File: src/rtl/cache_refill_ctrl.sv
// Cache line refill controller: optional dirty-victim writeback, line refill, tag commit.
// Define CACHE_CRITICAL_WORD_FIRST_EN to start the refill at the missing word.
`ifndef CACHE_T
`define CACHE_T 26
`endif
`ifndef CACHE_B
`define CACHE_B 4
`endif

module cache_refill_ctrl #(
    parameter int TAG_WIDTH    = `CACHE_T,
    parameter int OFFSET_WIDTH = `CACHE_B
) (
    input  logic                    clk,
    input  logic                    resetn,
    input  logic                    req,
    input  logic [31:0]             addr,
    input  logic                    hit,
    input  logic                    dirty,
    input  logic [TAG_WIDTH-1:0]    replace_tag,
    output logic [OFFSET_WIDTH-3:0] victim_idx,
    input  logic [31:0]             victim_data,
    output logic                    mem_req,
    output logic                    mem_wen,
    output logic [31:0]             mem_addr,
    output logic [31:0]             mem_wdata,
    input  logic [31:0]             mem_rdata,
    input  logic                    mem_ready,
    output logic                    fill_wen,
    output logic [OFFSET_WIDTH-3:0] fill_idx,
    output logic [31:0]             fill_data,
    output logic                    tag_wen,
    output logic                    stall
);

    localparam int IW         = OFFSET_WIDTH - 2;
    localparam int SW         = 32 - TAG_WIDTH - OFFSET_WIDTH;
    localparam int LINE_WORDS = 2 ** IW;
    localparam logic [IW-1:0] LAST = IW'(LINE_WORDS - 1);

    typedef enum logic [1:0] {
        IDLE,
        WRITEBACK,
        REFILL,
        COMMIT
    } state_t;

    state_t               state_q, state_d;
    logic [IW-1:0]        cnt_q, cnt_d, cnt_inc;
    logic [TAG_WIDTH-1:0] ltag_q, rtag_q;
    logic [SW-1:0]        lset_q;
    logic                 latch;
    logic [IW-1:0]        start_new, start_lat;
    logic                 unused_bits;

`ifdef CACHE_CRITICAL_WORD_FIRST_EN
    logic [IW-1:0] lword_q;

    always_ff @(posedge clk or negedge resetn) begin
        if (!resetn)
            lword_q <= '0;
        else if (latch)
            lword_q <= addr[OFFSET_WIDTH-1:2];
    end

    assign start_new   = addr[OFFSET_WIDTH-1:2];
    assign start_lat   = lword_q;
    assign unused_bits = ^addr[1:0];
`else
    assign start_new   = '0;
    assign start_lat   = '0;
    assign unused_bits = ^addr[OFFSET_WIDTH-1:0];
`endif

    assign cnt_inc = cnt_q + 1'b1;

    always_ff @(posedge clk or negedge resetn) begin
        if (!resetn) begin
            state_q <= IDLE;
            cnt_q   <= '0;
            ltag_q  <= '0;
            lset_q  <= '0;
            rtag_q  <= '0;
        end else begin
            state_q <= state_d;
            cnt_q   <= cnt_d;
            if (latch) begin
                ltag_q <= addr[31 -: TAG_WIDTH];
                lset_q <= addr[31-TAG_WIDTH:OFFSET_WIDTH];
                rtag_q <= replace_tag;
            end
        end
    end

    always_comb begin
        state_d    = state_q;
        cnt_d      = cnt_q;
        latch      = 1'b0;
        victim_idx = '0;
        mem_req    = 1'b0;
        mem_wen    = 1'b0;
        mem_addr   = '0;
        mem_wdata  = '0;
        fill_wen   = 1'b0;
        fill_idx   = '0;
        fill_data  = '0;
        tag_wen    = 1'b0;
        stall      = 1'b0;
        unique case (state_q)
            IDLE: begin
                if (req && !hit) begin
                    // held low while resetn is asserted so every output reads 0
                    stall = resetn;
                    latch = 1'b1;
                    if (dirty) begin
                        state_d = WRITEBACK;
                        cnt_d   = '0;
                    end else begin
                        state_d = REFILL;
                        cnt_d   = start_new;
                    end
                end
            end
            WRITEBACK: begin
                stall      = 1'b1;
                mem_req    = 1'b1;
                mem_wen    = 1'b1;
                victim_idx = cnt_q;
                mem_wdata  = victim_data;
                mem_addr   = {rtag_q, lset_q, cnt_q, 2'b00};
                if (mem_ready) begin
                    if (cnt_q == LAST) begin
                        state_d = REFILL;
                        cnt_d   = start_lat;
                    end else begin
                        cnt_d = cnt_inc;
                    end
                end
            end
            REFILL: begin
                stall    = 1'b1;
                mem_req  = 1'b1;
                mem_addr = {ltag_q, lset_q, cnt_q, 2'b00};
                if (mem_ready) begin
                    fill_wen  = 1'b1;
                    fill_idx  = cnt_q;
                    fill_data = mem_rdata;
                    cnt_d     = cnt_inc;
                    // the line is complete once the counter wraps to its start
                    if (cnt_inc == start_lat)
                        state_d = COMMIT;
                end
            end
            COMMIT: begin
                stall   = 1'b1;
                tag_wen = 1'b1;
                cnt_d   = '0;
                state_d = IDLE;
            end
            default: state_d = IDLE;
        endcase
    end

endmodule

File: config.mk
export PLATFORM = ihp-sg13g2
export DESIGN_NAME = cache_refill_ctrl
export DESIGN_NICKNAME = d
export VERILOG_FILES = /design/src/rtl/cache_refill_ctrl.sv
export SDC_FILE = /design/constraint.sdc
export NUM_CORES = 1
export LEC_CHECK = 0
export BUFFER_PORTS_ARGS = -buffer_cell sg13g2_buf_4
export CAP_MARGIN = 20
export CORE_MARGIN = 25
export CORE_UTILIZATION = 47
export DETAILED_ROUTE_END_ITERATION = 6
export PLACE_DENSITY = 0.92
export SLEW_MARGIN = 5
export SYNTH_ARGS = -nofsm -noshare
export SYNTH_HDL_FRONTEND = slang
export SYNTH_SLANG_ARGS = --single-unit
File: constraint.sdc
create_clock -name clk -period 2.16 [get_ports clk]
set_input_delay 0.108 -clock clk [delete_from_list [all_inputs] [get_ports clk]]
set_output_delay 0.108 -clock clk [all_outputs]
set_load 0.005 [all_outputs]
==> results.sh, run 1 <==
export IMPL_outcome="complete, but fails checks"
export IMPL_violations="max-fanout violations"
export IMPL_ctsResizeCount=0
export IMPL_fin_setup_tns_ns=0
export IMPL_grt_pass1_vias=3394
export IMPL_ys_seq_area_frac=0.510
export IMPL_cts_tree="built"
export IMPL_clk_pin_slew_ns=0.03
export IMPL_slew_headroom=0.885
export IMPL_wl_metal3_mm=8.22
export IMPL_synthFlopType="dfrbpq_1"
export IMPL_most_common_layout_cells="buf_4 (227), and2_1 (74), dfrbpq_1 (58)"
export IMPL_syn2layout_area_growth_pct=80.5
export IMPL_drt_first_pass_iters=4
export IMPL_synth_area_top_cells="dfrbpq_1 (51%), mux2_1 (18%), and2_1 (12%), a22oi_1 (5.1%), buf_8 (3.0%)"
export IMPL_clk_latency_ns=0.33
export IMPL_max_freq_mhz=546
export IMPL_gr_total_overflow=0
export IMPL_h_tree_depth=4
export IMPL_worstSetupPathType="reg2out"
export IMPL_hold_viol=0
export IMPL_grt_setup_unrepaired="no"
export IMPL_clockBufferDepth=2
export IMPL_fin_skew_ns=0.00498
export IMPL_syn_area_um2=5570
export IMPL_setup_violations=0
export IMPL_grt_max_degree=17
export IMPL_period_minus_slack_ns=1.83
export IMPL_syn_inst=286
export IMPL_io_pins=233
export IMPL_drv_fanout=1
export IMPL_wl_metal2_mm=12.2
export IMPL_p_per_area_nw_per_um2=533
export IMPL_vias=3347
export IMPL_start_util=0.487
export IMPL_ys_warn_count=1
export IMPL_ys_ff_latch=58
export IMPL_grt_pass1_wl_mm=30.6
export IMPL_maxSlewViolCount=0
export IMPL_cts_setup_buffers=0
export IMPL_die_w_um=159
export IMPL_start_kind="flip-flop"
export IMPL_fin_cells=605
export IMPL_synth_top_area_frac=0.510
export IMPL_wl_per_cell_um=35.1
export IMPL_drive_gt1_frac=0.407
export IMPL_track_usage=0.113
export IMPL_design_area_um2=10100
export IMPL_critical_path_peak_fanout=8
export IMPL_hp_class="in2reg"
export IMPL_leakagePower_uw=0.217
export IMPL_cts_root_buffer="buf_4"
export IMPL_n_tap_cell=0
export IMPL_row_count=28
export IMPL_final_common_cell="buf_4"
export IMPL_dpl_cell_area_um2=8700
export IMPL_vias_per_cell=5.53
export IMPL_numCtsBuffers=17
export IMPL_ctsHoldBuffers=57
export IMPL_drc=0
export IMPL_syn_area_per_cell_um2=19.5
export IMPL_antenna_cells=0
export IMPL_pre_cts_slack_ns=0.768
export IMPL_arrival_ns=1.72
export IMPL_worstMarginPinSlew_ns=0.288
export IMPL_vdd_drop_max_v=0.00461
export IMPL_required_ns=2.05
export IMPL_place_inst=525
export IMPL_dr_wl_metal4_um=767
export IMPL_maxCapViolCount=0
export IMPL_gp_congestion=0.606
export IMPL_coreArea_um2=11400
export IMPL_die_area_um2=25200
export IMPL_drtAntennaViolNets=0
export IMPL_highest_signal_layer="Metal5"
export IMPL_totalWireLength_mm=21.2
export IMPL_yosys_area_top_type="dfrbpq_1"
export IMPL_nets=729
export IMPL_dpl_hpwl_mm=15.7
export IMPL_setup_ws_ns=0.328
export IMPL_first_iter_violations=317
export IMPL_port_buffers=226
export IMPL_synth_cell_types=23
export IMPL_die_h_um=159
export IMPL_antenna_found_initial=0
export IMPL_timing_final_crit_share=0.848
export IMPL_cp_end_kind="output port"
export IMPL_cts_sinks=58
-- cell usage after synthesis (2+ instances only) --
library cell / instances
a22oi_1: 26
and2_1: 74
buf_8: 7
buf_2: 5
a21oi_1: 2
dfrbpq_1: 58
buf_16: 3
nor2b_2: 2
nand3_1: 3
o21ai_1: 4
buf_1: 6
mux2_1: 55
nand2_1: 3
inv_1: 29
-- worst max-delay path, stage by stage (launching register included) --
cell	delay [ns]
dfrbpq_1	0.24
nor2b_1	0.29
buf_1	0.28
buf_1	0.24
a22oi_1	0.14
inv_1	0.09
buf_4	0.11
-- final cells by class --
| cell class | count | area (µm²) |
|---|---|---|
| sequential | 58 | 2840 |
| clock inverter | 6 | 32.7 |
| timing repair buffer | 317 | 4460 |
| tie | 2 | 14.5 |
| multi-input combinational | 176 | 2160 |
| inverter | 29 | 158 |
| fill | 350 | 1380 |
| clock buffer | 17 | 392 |
-- registers in the layout, summed over array words and instances, names as in the netlist --
signal,cells
ltag_q,26
lset_q,2
state_q,2
cnt_q,2
rtag_q,26
-- routing by layer --
metal,track usage,vias up
Metal1,-,1626
Metal4,0.00351,2
Metal5,0,-
Metal3,0.152,118
Metal2,0.315,1601
-- path summary, 6_finish.rpt --
| kind | from | cells after the start | endpoint | slack, ns |
|---|---|---|---|---|
| worst min register to register | rtag_q[18] | 1 | rtag_q[18] | 0.32 |
| worst max register to register | state_q[0] | 5 | rtag_q[6] | 0.71 |
| worst min-delay path | hit | 4 | state_q[0] | 0.03 |
| worst max-delay path | state_q[0] | 6 | mem_addr[16] | 0.33 |
| min in group asynchronous | resetn | 2 | ltag_q[11] | 0.36 |
| max in group asynchronous | resetn | 5 | ltag_q[22] | 1.05 |
-- kinds of logic after synthesis --
group	Yosys count	share of synthesized area
buf+inv	51	0.101
flops	58	0.510
other cells	1	0.00130
compound gates	32	0.0604
mux	55	0.179
simple gates	87	0.142
xor+xnor	2	0.00521
-- where the power goes --
| part | internal (µW) | switching, µW |
|---|---|---|
| clock network | 564 | 317 |
| registers | 2180 | 241 |
| logic | 1240 | 815 |
| total | 3990 | 1370 |
-- metrics by stage --
stage | utilization | total power, µW | hold WS (ns)
2_1_floorplan | - | 3240 | 0.205
3_3_place_gp | 0.761 | 4240 | 0.285
3_5_place_dp | 0.761 | 4320 | 0.295
4_1_cts | 0.880 | 5270 | 0.0144
5_1_grt | 0.880 | 5610 | 0.0234
6_report | 0.880 | 5360 | 0.0269
Note: power is estimated with default switching activity, not from simulation.
==> inputs of run 2 (changes only) <==
--- a/config.mk
+++ b/config.mk
@@ -5,12 +5,13 @@
 export SDC_FILE = /design/constraint.sdc
 export NUM_CORES = 1
 export LEC_CHECK = 0
+export ABC_AREA = 1
 export BUFFER_PORTS_ARGS = -buffer_cell sg13g2_buf_4
 export CAP_MARGIN = 20
 export CORE_MARGIN = 25
-export CORE_UTILIZATION = 47
+export CORE_UTILIZATION = 40
 export DETAILED_ROUTE_END_ITERATION = 6
-export PLACE_DENSITY = 0.92
+export PLACE_DENSITY = 0.84
 export SLEW_MARGIN = 5
 export SYNTH_ARGS = -nofsm -noshare
 export SYNTH_HDL_FRONTEND = slang
==> constraint.sdc (replaced) <==
create_clock -name clk -period 1.62 [get_ports clk]
set_input_delay 0.081 -clock clk [delete_from_list [all_inputs] [get_ports clk]]
set_output_delay 0.081 -clock clk [all_outputs]
set_load 0.005 [all_outputs]
==> results.sh, run 2 <==
export IMPL_outcome="complete, but fails checks"
export IMPL_violations="max-fanout violations"
export IMPL_clk_latency_ns=0.33
export IMPL_syn_area_um2=5580
export IMPL_port_buffers=226
export IMPL_hp_class="in2reg"
export IMPL_synth_mux_area_frac=0.0910
export IMPL_synth_most_common_cell="nor2b_1"
export IMPL_track_usage=0.0953
export IMPL_h_tree_depth=4
export IMPL_coreArea_um2=13300
export IMPL_path_cells="inv_1 -> nand2_1 -> inv_2 -> buf_1 -> buf_2 -> nand2_1 -> o21ai_1 -> buf_4"
export IMPL_cts_setup_buffers=0
export IMPL_leakagePower_uw=0.311
export IMPL_synth_common_cells="nor2b_1 (66), dfrbpq_1 (58), nand2_1 (38)"
export IMPL_synth_xor_area_frac=0
export IMPL_period_minus_slack_ns=1.48
export IMPL_cp_end_kind="output port"
export IMPL_totalWireLength_mm=20.3
export IMPL_vias_per_cell=5.09
export IMPL_drtAntennaViolNets=0
export IMPL_die_area_um2=28300
export IMPL_antenna_cells=0
export IMPL_fin_cells=682
export IMPL_row_count=30
export IMPL_p_comb_frac=0.396
export IMPL_wl_per_cell_um=29.8
export IMPL_synthFlopType="dfrbpq_1"
export IMPL_worstMarginPinSlew_ns=0.237
export IMPL_required_ns=1.54
export IMPL_synth_comb_area_leader="simple AND/OR/NAND/NOR gates"
export IMPL_most_common_layout_cells="buf_4 (227), nor2b_1 (66), dfrbpq_1 (58)"
export IMPL_p_per_area_nw_per_um2=686
export IMPL_cts_root_buffer="buf_4"
export IMPL_grt_pass1_vias=3566
export IMPL_grt_setup_unrepaired="no"
export IMPL_vdd_drop_max_v=0.00766
export IMPL_synth_area_top_cells="dfrbpq_1 (51%), nor2b_1 (11%), mux2_1 (9.1%), nand2_1 (4.9%), a21oi_1 (4.7%)"
export IMPL_start_kind="flip-flop"
export IMPL_gr_total_overflow=0
export IMPL_nets=806
export IMPL_drive_gt1_frac=0.371
export IMPL_drt_first_pass_iters=4
export IMPL_drc=0
export IMPL_cpPeakStageDelay_ns=0.22
export IMPL_cp_top_family="buffers and inverters"
export IMPL_yosys_area_top_type="dfrbpq_1"
export IMPL_die_w_um=168
export IMPL_synth_compound_area_frac=0.0932
export IMPL_syn_area_per_cell_um2=15.8
export IMPL_ys_ff_latch=58
export IMPL_critical_path_peak_fanout=8
export IMPL_wl_metal3_mm=10.1
export IMPL_timing_final_crit_share=0.913
export IMPL_synthSimpleGateAreaFrac=0.218
export IMPL_fin_skew_ns=0.00312
export IMPL_vias=3468
export IMPL_synth_top_area_frac=0.509
export IMPL_syn2layout_area_growth_pct=83.9
export IMPL_maxCapViolCount=0
export IMPL_ys_seq_area_frac=0.509
export IMPL_critPathSlowestCell="dfrbpq_1"
export IMPL_reg_top3="ltag_q x26, rtag_q x26"
export IMPL_place_inst=603
export IMPL_clockBufferDepth=2
export IMPL_p_clk_frac=0.165
export IMPL_grt_pass1_wl_mm=28.8
export IMPL_syn_inst=354
export IMPL_grt_max_degree=17
export IMPL_cts_tree="built"
export IMPL_start_util=0.419
export IMPL_crit_top_cell="nand2_1"
export IMPL_fin_util=0.770
export IMPL_numCtsBuffers=17
export IMPL_drv_fanout=1
export IMPL_n_tap_cell=0
export IMPL_slew_headroom=0.905
export IMPL_wl_metal2_mm=9.88
export IMPL_design_area_um2=10300
export IMPL_antenna_found_initial=0
export IMPL_fin_setup_tns_ns=0
export IMPL_final_common_cell="buf_4"
export IMPL_io_pins=233
export IMPL_arrival_ns=1.40
export IMPL_hold_viol=0
export IMPL_cts_sinks=58
export IMPL_die_h_um=168
export IMPL_worstSetupPathType="reg2out"
export IMPL_switching_share=0.265
export IMPL_dpl_cell_area_um2=8930
export IMPL_maxSlewViolCount=0
export IMPL_clk_pin_slew_ns=0.03
export IMPL_highest_signal_layer="Metal4"
export IMPL_setup_violations=0
export IMPL_p_int_uw=5180
export IMPL_ys_warn_count=1
export IMPL_dpl_hpwl_mm=16.5
export IMPL_gp_congestion=0.697
export IMPL_fillers=541
export IMPL_seqPwrFrac=0.440
export IMPL_cp_buffers_inverters=5
export IMPL_max_freq_mhz=676
export IMPL_synth_cell_types=19
export IMPL_dr_wl_metal4_um=369
export IMPL_power_switching_uw=1870
export IMPL_first_iter_violations=225
## run 2: cell types whose count changed after synthesis, moves of 27 or more
cell,change
nor2_1,+35
nand2_1,+35
a21oi_1,+27
nor2b_1,+65
and2_1,-74
mux2_1,-27
## run 2: power by group through the flow
stage | registers (µW) | clock network [µW] | logic [µW]
after global routing | 3150 | 1250 | 3050
after global placement | 3090 | 0 | 2610
after CTS | 3100 | 1180 | 2790
after floorplan | 3050 | 0 | 1210
after detailed placement | 3120 | 0 | 2680
final | 3100 | 1160 | 2790
## run 2: worst paths after layout
| path | startpoint | end | slack, ns | cells past startpoint |
|---|---|---|---|---|
| min | hit | rtag_q[20] | 0.04 | 4 |
| min in group asynchronous | resetn | ltag_q[7] | 0.34 | 2 |
| max | state_q[0] | mem_addr[12] | 0.14 | 8 |
| max in group asynchronous | resetn | rtag_q[21] | 0.75 | 4 |
| max reg2reg | state_q[0] | state_q[0] | 0.48 | 7 |
| min reg2reg | rtag_q[22] | rtag_q[22] | 0.29 | 2 |
## run 2: layer usage
metal   up-vias  global-route usage
Metal3       63               0.163
Metal5        -                   0
Metal2     1603               0.222
Metal4        0             0.00253
Metal1     1802                   -
## run 2: through the flow
step,total power [µW],worst slack [ns],hold WS [ns]
2_1_floorplan,4250,0.800,0.178
3_3_place_gp,5710,0.492,0.262
3_5_place_dp,5800,0.431,0.262
4_1_cts,7070,0.0852,0.0289
5_1_grt,7450,0.000319,0.0369
6_report,7050,0.141,0.0366
## run 2: area by class of cell
cell class	instances	area, µm²	share of cell area
multi-input cells	233	2240	0.219
repair buffers	327	4530	0.441
inverters	39	218	0.0212
clock buffers	17	392	0.0382
tie cells	2	14.5	0.00141
clock inverters	6	32.7	0.00318
flip-flops and latches	58	2840	0.277
## run 2: cells by family after synthesis
family,count (synthesis)
multiplexers,28
AND/OR/NAND/NOR,148
AO/OA/AOI/OAI,57
other,1
buffers and inverters,62
flip-flops,58
## run 2: timing repair
action	CTS	global route
resized for setup	0	1
endpoints found under the hold margin	58	0
endpoints found under the setup margin	0	8
hold buffers	56	0
## run 2: worst register-to-register path, delay by kind of cell, from the launching register on
| family | cells | stage delay (ns) |
|---|---|---|
| flip-flops | 1 | 0.24 |
| buffers and inverters | 1 | 0.17 |
| AND/OR/NAND/NOR | 6 | 0.61 |
